==> config.mk <==
export PLATFORM = ihp-sg13g2
export DESIGN_NAME = slot_tracker
export DESIGN_NICKNAME = d
export VERILOG_FILES = /design/src/rtl/sys_defs_pkg.sv /design/src/rtl/free_picker.sv /design/src/rtl/slot_tracker.sv
export SDC_FILE = /design/constraint.sdc
export NUM_CORES = 1
export LEC_CHECK = 0
export BUFFER_PORTS_ARGS = -buffer_cell sg13g2_buf_2
export CAP_MARGIN = 20
export CORE_ASPECT_RATIO = 1.2
export CORE_MARGIN = 20
export CORE_UTILIZATION = 39
export CTS_BUF_LIST = sg13g2_buf_8
export CTS_CLUSTER_SIZE = 8
export DETAILED_ROUTE_END_ITERATION = 10
export PLACE_DENSITY_LB_ADDON = 0.05
export SYNTH_ARGS = -nofsm -noshare
export SYNTH_HDL_FRONTEND = slang
export SYNTH_SLANG_ARGS = --single-unit
export TNS_END_PERCENT = 10
==> constraint.sdc <==
create_clock -name clock -period 8.41 [get_ports clock]
set_input_delay 2.523 -clock clock [delete_from_list [all_inputs] [get_ports clock]]
set_output_delay 2.523 -clock clock [all_outputs]
set_load 0.05 [all_outputs]
==> src/rtl/sys_defs_pkg.sv <==
// Shared system definitions: the index-width helper macro and the default slot index type.
`ifndef CAL_IDX_LEN
`define CAL_IDX_LEN(n) (((n) > 1) ? $clog2(n) : 1)
`endif

package sys_defs;

    localparam int unsigned SYS_RS_SIZE = 32;

    typedef logic [`CAL_IDX_LEN(SYS_RS_SIZE)-1:0] slot_idx_t;

endpackage

==> src/rtl/free_picker.sv <==
// Combinational free-slot picker: serves requesting lanes in lane order,
// handing the j-th served lane the j-th lowest free slot index.
module free_picker
    import sys_defs::*;
#(
    parameter int unsigned Q_SIZE = 32,
    parameter int unsigned S_SIZE = 3,
    localparam int unsigned INDEX_LEN = `CAL_IDX_LEN(Q_SIZE)
) (
    input  logic [Q_SIZE-1:0]                 free_vec,
    input  logic [S_SIZE-1:0]                 req,
    output logic [S_SIZE-1:0]                 grant,
    output logic [S_SIZE-1:0][INDEX_LEN-1:0]  idx
);

    logic [Q_SIZE-1:0]    avail;
    logic                 found;
    logic [INDEX_LEN-1:0] pos;

    // Once a lane finds nothing, every later lane finds nothing too, so grants never skip.
    always_comb begin
        avail = free_vec;
        grant = '0;
        idx   = '0;
        found = 1'b0;
        pos   = '0;
        for (int k = 0; k < S_SIZE; k++) begin
            found = 1'b0;
            pos   = '0;
            for (int q = 0; q < Q_SIZE; q++) begin
                if (!found && avail[q]) begin
                    found = 1'b1;
                    pos   = INDEX_LEN'(q);
                end
            end
            if (req[k] && found) begin
                grant[k]   = 1'b1;
                idx[k]     = pos;
                avail[pos] = 1'b0;
            end
        end
    end

endmodule

==> src/rtl/slot_tracker.sv <==
// Reservation-station slot tracker: occupancy state, free count and update logic.
// Define SLOT_TRACKER_CHECK_EN to build the sticky protocol-error checker.
module slot_tracker
    import sys_defs::*;
#(
    parameter int unsigned Q_SIZE = 32,
    parameter int unsigned S_SIZE = 3,
    localparam int unsigned INDEX_LEN = `CAL_IDX_LEN(Q_SIZE),
    localparam int unsigned CNT_LEN   = `CAL_IDX_LEN(Q_SIZE + 1)
) (
    input  logic                              clock,
    input  logic                              reset_n,
    input  logic [S_SIZE-1:0]                 alloc_req,
    input  logic [S_SIZE-1:0][INDEX_LEN-1:0]  free_idx,
    input  logic [S_SIZE-1:0]                 free_valid,
    input  logic                              flush,
    output logic [S_SIZE-1:0][INDEX_LEN-1:0]  alloc_idx,
    output logic [S_SIZE-1:0]                 alloc_grant,
    output logic [Q_SIZE-1:0]                 occupied,
    output logic [CNT_LEN-1:0]                free_count,
    output logic                              full,
    output logic                              empty,
    output logic                              error
);

    logic [Q_SIZE-1:0]                occupied_q, occupied_d;
    logic [Q_SIZE-1:0]                set_vec, clr_vec;
    logic [CNT_LEN-1:0]               free_count_q, free_count_d;
    logic [S_SIZE-1:0]                pick_grant;
    logic [S_SIZE-1:0][INDEX_LEN-1:0] pick_idx;
    logic [S_SIZE-1:0]                free_ok;

    // Picking only looks at registered occupancy, so a slot freed now is reusable next cycle.
    free_picker #(
        .Q_SIZE (Q_SIZE),
        .S_SIZE (S_SIZE)
    ) u_free_picker (
        .free_vec (~occupied_q),
        .req      (alloc_req),
        .grant    (pick_grant),
        .idx      (pick_idx)
    );

    always_comb begin
        alloc_grant = '0;
        alloc_idx   = '0;
        if (reset_n && !flush) begin
            alloc_grant = pick_grant;
            alloc_idx   = pick_idx;
        end
    end

    always_comb begin
        for (int k = 0; k < S_SIZE; k++) begin
            free_ok[k] = free_valid[k] && !flush && (32'(free_idx[k]) < Q_SIZE);
        end
    end

    always_comb begin
        set_vec = '0;
        clr_vec = '0;
        for (int k = 0; k < S_SIZE; k++) begin
            if (alloc_grant[k]) set_vec[alloc_idx[k]] = 1'b1;
            if (free_ok[k])     clr_vec[free_idx[k]]  = 1'b1;
        end
        occupied_d   = flush ? '0 : ((occupied_q & ~clr_vec) | set_vec);
        free_count_d = CNT_LEN'(Q_SIZE);
        for (int q = 0; q < Q_SIZE; q++) begin
            if (occupied_d[q]) free_count_d = free_count_d - CNT_LEN'(1);
        end
    end

    always_ff @(posedge clock or negedge reset_n) begin
        if (!reset_n) begin
            occupied_q   <= '0;
            free_count_q <= CNT_LEN'(Q_SIZE);
        end else begin
            occupied_q   <= occupied_d;
            free_count_q <= free_count_d;
        end
    end

    assign occupied   = occupied_q;
    assign free_count = free_count_q;
    assign full       = (free_count_q == '0);
    assign empty      = (free_count_q == CNT_LEN'(Q_SIZE));

`ifdef SLOT_TRACKER_CHECK_EN
    logic error_q, error_d, bad_free;

    // Flags out-of-range frees, frees of idle slots and the same index freed twice in a cycle.
    always_comb begin
        bad_free = 1'b0;
        for (int k = 0; k < S_SIZE; k++) begin
            if (free_valid[k]) begin
                if (32'(free_idx[k]) >= Q_SIZE) begin
                    bad_free = 1'b1;
                end else if (!occupied_q[free_idx[k]]) begin
                    bad_free = 1'b1;
                end
                for (int m = 0; m < k; m++) begin
                    if (free_valid[m] && (free_idx[m] == free_idx[k])) bad_free = 1'b1;
                end
            end
        end
        error_d = error_q | bad_free;
    end

    always_ff @(posedge clock or negedge reset_n) begin
        if (!reset_n) begin
            error_q <= 1'b0;
        end else begin
            error_q <= error_d;
        end
    end

    assign error = error_q;
`else
    assign error = 1'b0;
`endif

endmodule

==> ihp-sg13g2_excerpts/config.mk <==
# Excerpt of ihp-sg13g2/config.mk
# A value set with ?= is a default, which the design's own settings replace.
export DONT_USE_CELLS += \
sg13g2_lgcp_1 \
sg13g2_sighold \
sg13g2_slgcp_1 \
sg13g2_dfrbp_2
export CORE_MARGIN ?= 17.5
export PLACE_DENSITY ?= 0.65
export MIN_ROUTING_LAYER    ?= Metal2
export MAX_ROUTING_LAYER    ?= Metal5
==> ihp-sg13g2_excerpts/tech.lef <==
# Excerpt of ihp-sg13g2/lef/sg13g2_tech.lef
LAYER Metal2
  TYPE ROUTING ;
  DIRECTION VERTICAL ;
  PITCH 0.48 ;
  WIDTH 0.20 ;
END Metal2
LAYER Metal3
  TYPE ROUTING ;
  DIRECTION HORIZONTAL ;
  PITCH 0.42 ;
  WIDTH 0.20 ;
END Metal3
LAYER Metal4
  TYPE ROUTING ;
  DIRECTION VERTICAL ;
  PITCH 0.48 ;
  WIDTH 0.20 ;
END Metal4
LAYER Metal5
  TYPE ROUTING ;
  DIRECTION HORIZONTAL ;
  PITCH 0.42 ;
  WIDTH 0.20 ;
END Metal5
# Excerpt of ihp-sg13g2/lef/sg13g2_stdcell.lef
SITE CoreSite
  CLASS CORE ;
  SIZE 0.48 BY 3.78 ;
END CoreSite
==> ihp-sg13g2_excerpts/setRC.tcl <==
# Excerpt of ihp-sg13g2/setRC.tcl
# kohm/um and pF/um, for estimates until the routed wires are extracted.
set_layer_rc -layer Metal2 -resistance 2.53519E-03 -capacitance 1.69121E-04
set_layer_rc -layer Metal3 -resistance 1.54329E-03 -capacitance 1.82832E-04
set_layer_rc -layer Metal4 -resistance 6.31424E-04 -capacitance 1.66454E-04
set_layer_rc -layer Metal5 -resistance 6.84051E-04 -capacitance 8.57431E-05
set_wire_rc -signal -resistance 2.07259E-03 -capacitance 1.73072E-04
set_wire_rc -clock -resistance 2.48603E-03 -capacitance 1.44812E-04
==> ihp-sg13g2_excerpts/cells.lib <==
/* An excerpt, not the whole library; the values are those that the flow read. Cells: for some kinds
   of gate, the type with the most total area after synthesis of run 1. It also covers part of the
   worst setup path after layout of run 1. Delay tables are given for some arcs of that path, cut to
   the rows and columns near its slews and loads. Where several tables fit an arc's edges, the
   slowest sets its delay; tables that set no delay on this path are left out. Everything else is
   left out. */
/* ihp-sg13g2/lib/sg13g2_stdcell_typ_1p20V_25C.lib */
library (sg13g2_stdcell_typ_1p20V_25C) {
  delay_model : table_lookup;
  capacitive_load_unit (1,pf);
  leakage_power_unit : "1pW";
  time_unit : "1ns";
  voltage_unit : "1V";
  input_threshold_pct_fall : 50;
  input_threshold_pct_rise : 50;
  nom_temperature : 25;
  nom_voltage : 1.2;
  output_threshold_pct_fall : 50;
  output_threshold_pct_rise : 50;
  slew_lower_threshold_pct_fall : 20;
  slew_lower_threshold_pct_rise : 20;
  slew_upper_threshold_pct_fall : 80;
  slew_upper_threshold_pct_rise : 80;
  operating_conditions (sg13g2_stdcell_typ_1p20V_25C) {
    process : 1;
    temperature : 25;
    voltage : 1.2;
  }
  lu_table_template (TIMING_DELAY_7x7ds1) {
    variable_1 : input_net_transition;
    variable_2 : total_output_net_capacitance;
  }
  cell (sg13g2_a21oi_1) {
    area : 9.072;
    cell_leakage_power : 114.477;
    pin (Y) {
      direction : "output";
      function : "!((A1*A2)+B1)";
      max_capacitance : 0.3;
    }
    pin (A1) {
      direction : "input";
      capacitance : 0.00301392;
    }
    pin (A2) {
      direction : "input";
      capacitance : 0.00304949;
    }
    pin (B1) {
      direction : "input";
      capacitance : 0.00287829;
    }
  }
  cell (sg13g2_a22oi_1) {
    area : 10.8486;
    pin (Y) {
      direction : "output";
      function : "!((A1*A2)+(B1*B2))";
      max_capacitance : 0.3;
      timing () {
        related_pin : "A1";
        timing_sense : negative_unate;
        timing_type : combinational;
        when : "(A2 * B1)";
        cell_rise (TIMING_DELAY_7x7ds1) {
          index_1 ("0.0966, 0.174, 0.3294");
          index_2 ("0.001, 0.0234");
          values ( \
            "0.082028, 0.218856", \
            "0.0986505, 0.246579", \
            "0.11957, 0.295256" \
          );
        }
      }
    }
    pin (A1) {
      direction : "input";
      capacitance : 0.00310361;
    }
    pin (A2) {
      direction : "input";
      capacitance : 0.00309569;
    }
    pin (B1) {
      direction : "input";
      capacitance : 0.00303787;
    }
    pin (B2) {
      direction : "input";
      capacitance : 0.00301539;
    }
  }
  cell (sg13g2_buf_1) {
    area : 7.2576;
    pin (X) {
      direction : "output";
      function : "A";
      max_capacitance : 0.3;
      timing () {
        related_pin : "A";
        timing_sense : positive_unate;
        timing_type : combinational;
        cell_rise (TIMING_DELAY_7x7ds1) {
          index_1 ("0.0186, 0.0966");
          index_2 ("0.001, 0.0234");
          values ( \
            "0.0497009, 0.115315", \
            "0.0829743, 0.149228" \
          );
        }
      }
    }
    pin (A) {
      direction : "input";
      capacitance : 0.00226339;
    }
  }
  cell (sg13g2_dfrbpq_1) {
    area : 48.9888;
    cell_leakage_power : 510.516;
    pin (Q) {
      direction : "output";
      function : "IQ";
      max_capacitance : 0.3;
    }
    pin (CLK) {
      direction : "input";
      capacitance : 0.00276968;
    }
    pin (D) {
      direction : "input";
      capacitance : 0.00141962;
    }
    pin (RESET_B) {
      direction : "input";
      capacitance : 0.00508666;
    }
    ff (IQ,IQN) {
      clear : "RESET_B'";
      clocked_on : "CLK";
      next_state : "D";
    }
  }
  cell (sg13g2_nand2_1) {
    area : 7.2576;
    cell_leakage_power : 81.2456;
    pin (Y) {
      direction : "output";
      function : "!(A*B)";
      max_capacitance : 0.3;
    }
    pin (A) {
      direction : "input";
      capacitance : 0.00288593;
    }
    pin (B) {
      direction : "input";
      capacitance : 0.00297812;
    }
  }
  cell (sg13g2_nand3_1) {
    area : 9.072;
    pin (Y) {
      direction : "output";
      function : "!(A*B*C)";
      max_capacitance : 0.3;
      timing () {
        related_pin : "B";
        timing_sense : negative_unate;
        timing_type : combinational;
        cell_fall (TIMING_DELAY_7x7ds1) {
          index_1 ("0.0966, 0.174, 0.3294");
          index_2 ("0.001, 0.0234");
          values ( \
            "0.0793009, 0.223065", \
            "0.0964369, 0.254611", \
            "0.119542, 0.308527" \
          );
        }
      }
    }
    pin (A) {
      direction : "input";
      capacitance : 0.00287977;
    }
    pin (B) {
      direction : "input";
      capacitance : 0.00300949;
    }
    pin (C) {
      direction : "input";
      capacitance : 0.00297917;
    }
  }
  cell (sg13g2_nor2_1) {
    area : 7.2576;
    cell_leakage_power : 82.9235;
    pin (Y) {
      direction : "output";
      function : "!(A+B)";
      max_capacitance : 0.3;
    }
    pin (A) {
      direction : "input";
      capacitance : 0.00304068;
    }
    pin (B) {
      direction : "input";
      capacitance : 0.00291906;
    }
  }
  cell (sg13g2_nor2b_2) {
    area : 12.7008;
    pin (Y) {
      direction : "output";
      function : "!(A+!B_N)";
      max_capacitance : 0.6;
      timing () {
        related_pin : "B_N";
        timing_sense : positive_unate;
        timing_type : combinational;
        cell_rise (TIMING_DELAY_7x7ds1) {
          index_1 ("0.0186, 0.0966");
          index_2 ("0.001, 0.0468");
          values ( \
            "0.0785573, 0.213982", \
            "0.116584, 0.252127" \
          );
        }
      }
    }
    pin (A) {
      direction : "input";
      capacitance : 0.00567165;
    }
    pin (B_N) {
      direction : "input";
      capacitance : 0.00268047;
    }
  }
  cell (sg13g2_o21ai_1) {
    area : 9.072;
    cell_leakage_power : 126.64;
    pin (Y) {
      direction : "output";
      function : "!((A1+A2)*B1)";
      max_capacitance : 0.3;
      timing () {
        related_pin : "B1";
        timing_sense : negative_unate;
        timing_type : combinational;
        when : "(!A1 * A2)";
        cell_rise (TIMING_DELAY_7x7ds1) {
          index_1 ("0.0186, 0.0966");
          index_2 ("0.001, 0.0234");
          values ( \
            "0.0262113, 0.103863", \
            "0.049992, 0.147256" \
          );
        }
      }
    }
    pin (A1) {
      direction : "input";
      capacitance : 0.00337155;
    }
    pin (A2) {
      direction : "input";
      capacitance : 0.0033406;
    }
    pin (B1) {
      direction : "input";
      capacitance : 0.00320963;
    }
  }
  cell (sg13g2_or4_1) {
    area : 14.5152;
    pin (X) {
      direction : "output";
      function : "(A+B+C+D)";
      max_capacitance : 0.3;
      timing () {
        related_pin : "A";
        timing_sense : positive_unate;
        timing_type : combinational;
        cell_fall (TIMING_DELAY_7x7ds1) {
          index_1 ("0.0966, 0.174");
          index_2 ("0.001, 0.0234");
          values ( \
            "0.21251, 0.299456", \
            "0.231399, 0.318971" \
          );
        }
      }
    }
    pin (A) {
      direction : "input";
      capacitance : 0.00258785;
    }
    pin (B) {
      direction : "input";
      capacitance : 0.00249715;
    }
    pin (C) {
      direction : "input";
      capacitance : 0.00246439;
    }
    pin (D) {
      direction : "input";
      capacitance : 0.00238229;
    }
  }
}
Cells and area after synthesis of run 1, for the excerpt's cell types.
Instances and area: dfrbpq_1 (count 38, area 1861.6 sq um); o21ai_1 (count 131, area 1188.4 sq um); a21oi_1 (count 128, area 1161.2 sq um); nor2_1 (count 136, area 987.0 sq um); nand2_1 (count 129, area 936.2 sq um); buf_1 (count 127, area 921.7 sq um); nand3_1 (count 81, area 734.8 sq um); a22oi_1 (count 43, area 466.5 sq um); or4_1 (count 9, area 130.6 sq um); types not in the excerpt (28) (count 793, area 9173.6 sq um); total (count 1615, area 17561.8 sq um).

Slew, load and delay along the final worst setup path of run 1. Extracted parasitics: loads include the wires, and delays are computed at the effective capacitance, not at the whole load.

Kind: input port to flip-flop. Arrival at the input port: 2.5230 ns.

Arc by arc: buf_4 (pins A->X, transitions rise->rise, wire delay to the input 0.0001 ns, slew at the input 0.0002 ns, fanout 7, load 0.0510 pF, cell delay 0.1007 ns); buf_8 (pins A->X, transitions rise->rise, wire delay to the input 0.0006 ns, slew at the input 0.0648 ns, fanout 8, load 0.0346 pF, cell delay 0.0914 ns); nand4_1 (pins B->Y, transitions rise->fall, wire delay to the input 0.0006 ns, slew at the input 0.0316 ns, fanout 2, load 0.0146 pF, cell delay 0.1842 ns); o21ai_1 (pins A2->Y, transitions fall->rise, wire delay to the input 0.0003 ns, slew at the input 0.2244 ns, fanout 2, load 0.0107 pF, cell delay 0.2003 ns); nand3_1 (pins B->Y, transitions rise->fall, wire delay to the input 0.0001 ns, slew at the input 0.1613 ns, fanout 3, load 0.0137 pF, cell delay 0.1818 ns); a221oi_1 (pins C1->Y, transitions fall->rise, wire delay to the input 0.0002 ns, slew at the input 0.1445 ns, fanout 2, load 0.0090 pF, cell delay 0.1649 ns); buf_2 (pins A->X, transitions rise->rise, wire delay to the input 0.0001 ns, slew at the input 0.1779 ns, fanout 7, load 0.0303 pF, cell delay 0.1648 ns); buf_1 (pins A->X, transitions rise->rise, wire delay to the input 0.0008 ns, slew at the input 0.0746 ns, fanout 1, load 0.0052 pF, cell delay 0.0860 ns); and2_1 (pins A->X, transitions rise->rise, wire delay to the input 0.0001 ns, slew at the input 0.0324 ns, fanout 2, load 0.0117 pF, cell delay 0.1049 ns); nand3_1 (pins C->Y, transitions rise->fall, wire delay to the input 0.0001 ns, slew at the input 0.0598 ns, fanout 3, load 0.0149 pF, cell delay 0.1566 ns); a22oi_1 (pins A1->Y, transitions fall->rise, wire delay to the input 0.0001 ns, slew at the input 0.1486 ns, fanout 1, load 0.0108 pF, cell delay 0.1565 ns); nand4_1 (pins B->Y, transitions rise->fall, wire delay to the input 0.0002 ns, slew at the input 0.1318 ns, fanout 1, load 0.0038 pF, cell delay 0.1292 ns); (+17 left out); xor2_1 (pins B->X, transitions rise->rise, wire delay to the input 0.0001 ns, slew at the input 0.1657 ns, fanout 2, load 0.0168 pF, cell delay 0.2175 ns); xnor2_1 (pins A->Y, transitions rise->rise, wire delay to the input 0.0004 ns, slew at the input 0.1750 ns, fanout 3, load 0.0118 pF, cell delay 0.1702 ns); buf_2 (pins A->X, transitions rise->rise, wire delay to the input 0.0000 ns, slew at the input 0.1410 ns, fanout 2, load 0.0121 pF, cell delay 0.1249 ns); nand4_1 (pins C->Y, transitions rise->fall, wire delay to the input 0.0001 ns, slew at the input 0.0400 ns, fanout 1, load 0.0039 pF, cell delay 0.1096 ns); o21ai_1 (pins B1->Y, transitions fall->rise, wire delay to the input 0.0000 ns, slew at the input 0.0830 ns, fanout 1, load 0.0035 pF, cell delay 0.0564 ns); nor2b_2 (pins B_N->Y, transitions rise->rise, wire delay to the input 0.0000 ns, slew at the input 0.0729 ns, fanout 2, load 0.0077 pF, cell delay 0.1249 ns); nor2b_1 (pins A->Y, transitions rise->fall, wire delay to the input 0.0001 ns, slew at the input 0.0498 ns, fanout 1, load 0.0075 pF, cell delay 0.0483 ns); xnor2_1 (pins A->Y, transitions fall->fall, wire delay to the input 0.0001 ns, slew at the input 0.0364 ns, fanout 2, load 0.0104 pF, cell delay 0.1201 ns); nor3_2 (pins A->Y, transitions fall->rise, wire delay to the input 0.0001 ns, slew at the input 0.0813 ns, fanout 1, load 0.0064 pF, cell delay 0.1142 ns); xor2_1 (pins B->X, transitions rise->rise, wire delay to the input 0.0001 ns, slew at the input 0.0890 ns, fanout 1, load 0.0062 pF, cell delay 0.1334 ns); xnor2_1 (pins A->Y, transitions rise->fall, wire delay to the input 0.0000 ns, slew at the input 0.0873 ns, fanout 2, load 0.0156 pF, cell delay 0.1403 ns); or4_1 (pins A->X, transitions fall->fall, wire delay to the input 0.0003 ns, slew at the input 0.1102 ns, fanout 1, load 0.0017 pF, cell delay 0.2184 ns).

Data arrival time: 8.0598 ns. Data required time: 8.4696 ns. Slack: 0.4099 ns.

==> Flow_metrics.wiki, run 1 <==
{| class="wikitable"
! Metric !! Value
|-
| Worst path most repeated cell || sg13g2_xnor2_1
|-
| Worst Setup Start Kind || input port
|-
| Starting density of the core || 0.400
|-
| # Taps || 0
|-
| Static Leakage || ~1600 nW
|-
| Global-route wire length before repair || 86200 µm
|-
| Sequential share of the synthesized area || 0.106
|-
| Critical-path top delay cell || sg13g2_xor2_1
|-
| Antenna Nets Post-Route || 0
|-
| Setup TNS || 0 ns
|-
| Count of H-tree levels built during CTS || 3
|-
| Multiplexer share of the synthesized area || 0.0145
|-
| Data required time at the worst endpoint || about 8.5 ns
|-
| Post-placement cell count || 1721
|-
| Number of buffers added by the clock tree synthesis step || 9
|-
| Non-filler cells in the finished layout || ~1.8k
|-
| Final layout net count || around 1.8k
|-
| Post-synthesis compound-gate area fraction || 0.257
|-
| Hold Vio Cnt, Final || 0
|-
| Area share of the largest cell type after synthesis || 0.106
|-
| Clock sinks || 38
|-
| Synthesis-to-layout area growth || 4.36%
|-
| DRC Markers || 0
|-
| Yosys warnings || 1
|-
| X dimension of the die || 234 µm
|-
| CP Class || input port to register
|-
| Cell variety after synth || 37
|-
| ANT cells || 0
|-
| Run status || completed
|-
| Number of hold buffers added after cts || 0
|-
| Row count || 60
|-
| Yosys reg bits || 38
|-
| Cell family contributing the most delay on the critical path || simple AND/OR/NAND/NOR gates
|-
| Worst hold slack across all endpoints || between 0.6 and 0.7 ns
|-
| Buffers plus inverters on the worst setup path || 9
|-
| Overflow left after global routing || 0
|-
| Setup skew after layout || ~0.0078 ns
|-
| Main combinational cell family by area after synthesis || simple AND/OR/NAND/NOR gates
|-
| XOR/XNOR Fraction of Synth Area || 0.0504
|-
| Synth area leader || sg13g2_dfrbpq_1
|-
| Max Fanout on Critical Path || 8
|-
| Type of element capturing the critical path || register
|-
| Clock tree from TritonCTS || built
|-
| Length of the first detailed-routing pass in iterations || 6
|-
| Worst slew slack as a fraction of its limit || 0.760
|-
| Initial antenna violation count || 0
|-
| Final Util || 0.418
|-
| Portion of the clock cycle consumed by the worst path in the final layout || 0.951
|-
| Post-Syn Instances || around 1.6k
|-
| HPWL reported at the end of detailed placement || between 40000 and 50000 µm
|-
| Fmax || 125 MHz
|-
| Final critical delay including setup and external delays || about 8.0 ns
|-
| Io pins || between 80 and 90
|-
| Global-route usage over all layers || 0.120
|-
| Dominant cells by area after synthesis || sg13g2_dfrbpq_1 (11%), sg13g2_o21ai_1 (6.8%), sg13g2_a21oi_1 (6.6%), sg13g2_a221oi_1 (6.1%), sg13g2_nor2_1 (5.6%)
|-
| Buffer type at the clock tree root || sg13g2_buf_8
|-
| Insertion delay of the later-clocked pin in the worst-skew pair || about 0.18 ns
|-
| Clock transition at the registers of the reported paths || about 0.030 ns
|-
| Total via count in the routed design || between 10k and 15k
|-
| Final critical-path setup slack || between 0.4 and 0.5 ns
|-
| Mean cell area of the mapped netlist || 10.9 µm²
|-
| # Max-Cap Violations || 0
|-
| Worst setup slack before clock tree synthesis || -0.136 ns
|-
| Vias in the first global route || between 10k and 15k
|-
| Final weighted congestion in routability-driven placement || approximately 0.55
|-
| Tightest Pin Transition || between 0.6 and 0.7 ns
|-
| Initial drt markers || ~1.2k
|-
| Final Setup Violations || 0
|-
| Share of final-layout standard cells stronger than drive strength 1 || 0.0962
|-
| Number of nets produced by synthesis || around 1.6k
|-
| Max-slew violations || 0
|-
| Number of vias per cell || roughly 7.1
|-
| Worst min-delay path category || register to register
|-
| Placed cell areas || between 15000 and 20000 µm²
|-
| Die area || ~64000 µm²
|-
| Detailed-route wire length per cell || about 34 µm
|-
| Simple-gate area share of the yosys netlist || 0.393
|-
| Maximum number of pins on one net before global-route repair || 9
|-
| Max IR drop VDD || around 1400 µV
|-
| Power Density || between 30 and 40 nW/µm²
|-
| Delay of the slowest cell on the worst path || roughly 0.22 ns
|-
| Final total power || 0.663 mW
|-
| Core area || roughly 44000 µm²
|-
| Quantity of I/O buffers inserted on ports || 81
|-
| Ys flop type || sg13g2_dfrbpq_1
|-
| Area of all placed cells without fillers || 18300 µm²
|-
| Die Span Y || roughly 270 µm
|-
| Number of max-fanout violations in the final report || 0
|-
| CTS max path bufs || 2
|-
| Arrival time at the worst endpoint || slightly above 8 ns
|-
| Post-Synthesis Cell Area || about 18000 µm²
|-
| Final WL || 59400 µm
|}
## final timing paths
path	from	end	slack (ns)	cells after the start
max	alloc_req[0]	free_count[5]	0.41	41
min	occupied[30]	occupied[30]	0.62	4
max reg2reg	occupied[8]	free_count[5]	1.26	40
min reg2reg	occupied[30]	occupied[30]	0.62	4
max in group asynchronous	reset_n	occupied[25]	4.97	4
min in group asynchronous	reset_n	occupied[11]	2.57	1
## tightest hold or removal path, cell delays in order, from the launching register on
cell,delay [ns]
sg13g2_dfrbpq_1,0.26
sg13g2_nand4_1,0.09
sg13g2_o21ai_1,0.06
sg13g2_a221oi_1,0.08
sg13g2_nor2_1,0.09
## cell families after synthesis
kind of cell              count (synthesis)
AOI/OAI and AO/OA                       424
xor gates and xnor gates                 61
buffers and inverters                   337
DFF                                      38
muxes                                    14
other                                     1
and+or+nand+nor                         740
## layout make-up
class / instances / area [µm²]
clock buffers: 9 / 212
clock inverters: 2 / 10.9
fillers: 3065 / 25500
inverters: 87 / 475
multi-input cells: 1239 / 12600
flip-flops and latches: 38 / 1860
tie cells: 1 / 7.26
repair buffers: 392 / 3140
## registers in the layout, summed over array words and instances (netlist names)
signal,flops
occupied,32
free_count,6
## routing by layer
metal	vias up	GRT usage	wire, µm
Metal1	5935	-	-
Metal5	-	0	83
Metal4	19	0.0142	5700
Metal2	5933	0.306	28900
Metal3	697	0.177	24700
## cell usage after synthesis (31+ instances only)
master and instances:
sg13g2_a21o_1 41, sg13g2_a21oi_1 128, sg13g2_a221oi_1 74, sg13g2_a22oi_1 43
sg13g2_and2_1 68, sg13g2_buf_1 127, sg13g2_buf_2 54, sg13g2_buf_4 42
sg13g2_dfrbpq_1 38, sg13g2_inv_1 86, sg13g2_nand2_1 129, sg13g2_nand3_1 81
sg13g2_nand4_1 53, sg13g2_nor2_1 136, sg13g2_nor3_1 56, sg13g2_o21ai_1 131
sg13g2_or2_1 31, sg13g2_xnor2_1 47
## cells in the final DEF, fill, tap and decap left out, drive strengths merged, types with 31 or more instances in the layout
master  count
a21oi     135
or2        31
nor2      137
a21o       41
nand2     134
o21ai     131
buf       401
dfrbpq     38
a221oi     74
inv        89
and2       68
xnor2      47
nor3       63
nand3      81
nand4      53
a22oi      43
## report_power, final
group / switching [mW] / internal, mW / total [mW]
clock: 0.0553 / 0.0793 / 0.136
sequential: 0.00424 / 0.257 / 0.262
combinational: 0.159 / 0.106 / 0.265
total: 0.218 / 0.443 / 0.663
## repair_timing
item,in CTS,in global routing
resized for setup,0,25
setup buffers,0,37
endpoints found under the setup margin,0,7
No activity file was read; power rests on OpenSTA's default activity.
==> inputs of run 2 (changes only) <==
CORE_MARGIN = default   (was 20)
PLACE_DENSITY_LB_ADDON = default   (was 0.05)
TNS_END_PERCENT = default   (was 10)
==> run 2 against run 1 <==
Effect of this change: core utilization down 2.6 points; setup slack worse by 0.14 ns; fmax down 1.7%; cell area down 4.7%; sequential power about the same; critical path type unchanged.
==> Flow_metrics.wiki, run 2 (synthesis results as in run 1) <==
{| class="wikitable"
! Metric !! Value
|-
| CTS max path bufs || 2
|-
| Maximum number of pins on one net before global-route repair || 9
|-
| Setup skew after layout || approximately 0.007 ns
|-
| Fmax || 123 MHz
|-
| Vias in the first global route || ~11k
|-
| Run status || completed
|-
| Max-slew violations || 0
|-
| Data required time at the worst endpoint || about 8.5 ns
|-
| Clock sinks || 38
|-
| Max IR drop VDD || between 1000 and 1500 µV
|-
| Number of max-fanout violations in the final report || 0
|-
| Die area || about 61000 µm²
|-
| Post-placement cell count || between 1.5k and 2k
|-
| Worst hold slack across all endpoints || approximately 0.58 ns
|-
| Non-filler cells in the finished layout || 1657
|-
| Critical-path top delay cell || sg13g2_a221oi_1
|-
| Worst min-delay path category || register to register
|-
| Buffer type at the clock tree root || sg13g2_buf_8
|-
| Worst Setup Start Kind || input port
|-
| Delay of the slowest cell on the worst path || between 0.2 and 0.3 ns
|-
| Starting density of the core || 0.394
|-
| Commonest cells after routing, fill and taps aside || sg13g2_buf_1 (177), sg13g2_nor2_1 (133), sg13g2_o21ai_1 (131), sg13g2_nand2_1 (127), sg13g2_a21oi_1 (121)
|-
| Core area || 44600 µm²
|-
| Hold Vio Cnt, Final || 0
|-
| Total via count in the routed design || roughly 12k
|-
| Cell family contributing the most delay on the critical path || compound AO/OA/AOI/OAI gates
|-
| DRC Markers || 0
|-
| Static Leakage || roughly 1700 nW
|-
| Count of H-tree levels built during CTS || 3
|-
| Reg-to-reg startpoint || occupied[27]
|-
| Final Setup Violations || 0
|-
| Io pins || a little over 80
|-
| Final critical delay including setup and external delays || 8.14 ns
|-
| HPWL reported at the end of detailed placement || roughly 44000 µm
|-
| Antenna Nets Post-Route || 0
|-
| Quantity of I/O buffers inserted on ports || slightly above 80
|-
| Global-route usage over all layers || 0.108
|-
| Insertion delay of the later-clocked pin in the worst-skew pair || 0.18 ns
|-
| Detailed-route wire length per cell || between 30 and 40 µm
|-
| Number of hold buffers added after cts || 0
|-
| Type of element capturing the critical path || register
|-
| Global-route wire length before repair || between 70000 and 80000 µm
|-
| ANT cells || 0
|-
| Final critical-path setup slack || between 0.2 and 0.3 ns
|-
| Buffers plus inverters on the worst setup path || 7
|-
| Capturing instance or port of the critical path || free_count[5]
|-
| Launch point of the critical path || alloc_req[0]
|-
| Power Density || between 30 and 40 nW/µm²
|-
| Synthesis-to-layout area growth || -0.578%
|-
| Max Fanout on Critical Path || 7
|-
| # Taps || 0
|-
| Final layout net count || roughly 1.7k
|-
| Tightest Pin Transition || approximately 0.7 ns
|-
| Length of the first detailed-routing pass in iterations || 6
|-
| Die Span Y || roughly 270 µm
|-
| Clock transition at the registers of the reported paths || 0.03 ns
|-
| Worst reg2reg endpoint || free_count[5]
|-
| Row count || between 60 and 70
|-
| Worst slew slack as a fraction of its limit || 0.720
|-
| Initial antenna violation count || 0
|-
| Number of flip-flops under the largest register name || 32
|-
| Minimum setup slack among reg-to-reg paths || approximately 1.4 ns
|-
| Overflow left after global routing || 0
|-
| Most frequent standard cell in the layout excluding fill and tap cells || sg13g2_buf_1
|-
| # Max-Cap Violations || 0
|-
| Arrival time at the worst endpoint || roughly 8.2 ns
|-
| Share of final-layout standard cells stronger than drive strength 1 || 0.100
|-
| Worst setup slack before clock tree synthesis || -0.0393 ns
|-
| CP Class || input port to register
|-
| Final weighted congestion in routability-driven placement || 0.604
|-
| Number of vias per cell || between 7 and 8
|-
| X dimension of the die || about 230 µm
|-
| Crit. path cell count || 39
|-
| Worst R2R Path Depth || 40
|-
| Clock tree from TritonCTS || built
|-
| Final total power || between 0.6 and 0.7 mW
|-
| Number of buffers added by the clock tree synthesis step || 9
|-
| Worst path most repeated cell || sg13g2_o21ai_1
|-
| Portion of the clock cycle consumed by the worst path in the final layout || 0.968
|-
| Final WL || between 50000 and 60000 µm
|-
| Initial drt markers || about 1.3k
|}
==> run 2: layout make-up <==
class / count / area, µm²
clock inverters: 2 / 10.9
repair buffers: 281 / 2240
multi-input cells: 1239 / 12700
clock buffers: 9 / 212
tie cells: 1 / 7.26
flip-flops and latches: 38 / 1860
inverters: 87 / 475
fillers: 3044 / 27100
==> run 2: layer usage <==
layer   wire, µm  GRT usage
Metal4      8860     0.0281
Metal3     20300      0.149
Metal2     23600      0.270
Metal5       136   0.000230
==> run 2: how the worst min path moves through the flow <==
stage	cells after the start	endpoint	startpoint	slack [ns]
4_1_cts	4	occupied[20]	occupied[20]	0.58
5_1_grt	4	occupied[25]	occupied[25]	0.64
3_5_place_dp	4	occupied[20]	occupied[20]	0.56
2_1_floorplan	5	occupied[30]	occupied[30]	0.66
6_report	4	occupied[20]	occupied[20]	0.58
3_3_place_gp	4	occupied[20]	occupied[20]	0.56
==> run 2: report_power, final <==
part           switching (mW)  internal, mW  total, mW
sequential            0.00437         0.257      0.262
combinational           0.150        0.0886      0.239
clock                  0.0575        0.0794      0.138
total                   0.212         0.425      0.639
==> run 2: metrics by stage <==
step | utilization | setup TNS, ns | cell area [µm²]
5_1_grt | 0.391 | -0.212 | 17500
3_3_place_gp | 0.377 | 0 | 16800
2_1_floorplan | - | 0 | 17600
4_1_cts | 0.382 | 0 | 17000
3_5_place_dp | 0.377 | -0.0516 | 16800
6_report | 0.391 | 0 | 17500
==> run 2: tightest hold or removal path, stage by stage, from the launching register on <==
cell and delay, ns:
sg13g2_dfrbpq_1 0.22, sg13g2_nand3_1 0.07, sg13g2_o21ai_1 0.05, sg13g2_a221oi_1 0.07
sg13g2_nor2_1 0.11
==> run 2: timing repair <==
item | 4_1_cts | 5_1_grt
gates resized for setup | 0 | 29
setup buffers | 0 | 41
setup endpoints to repair | 0 | 5
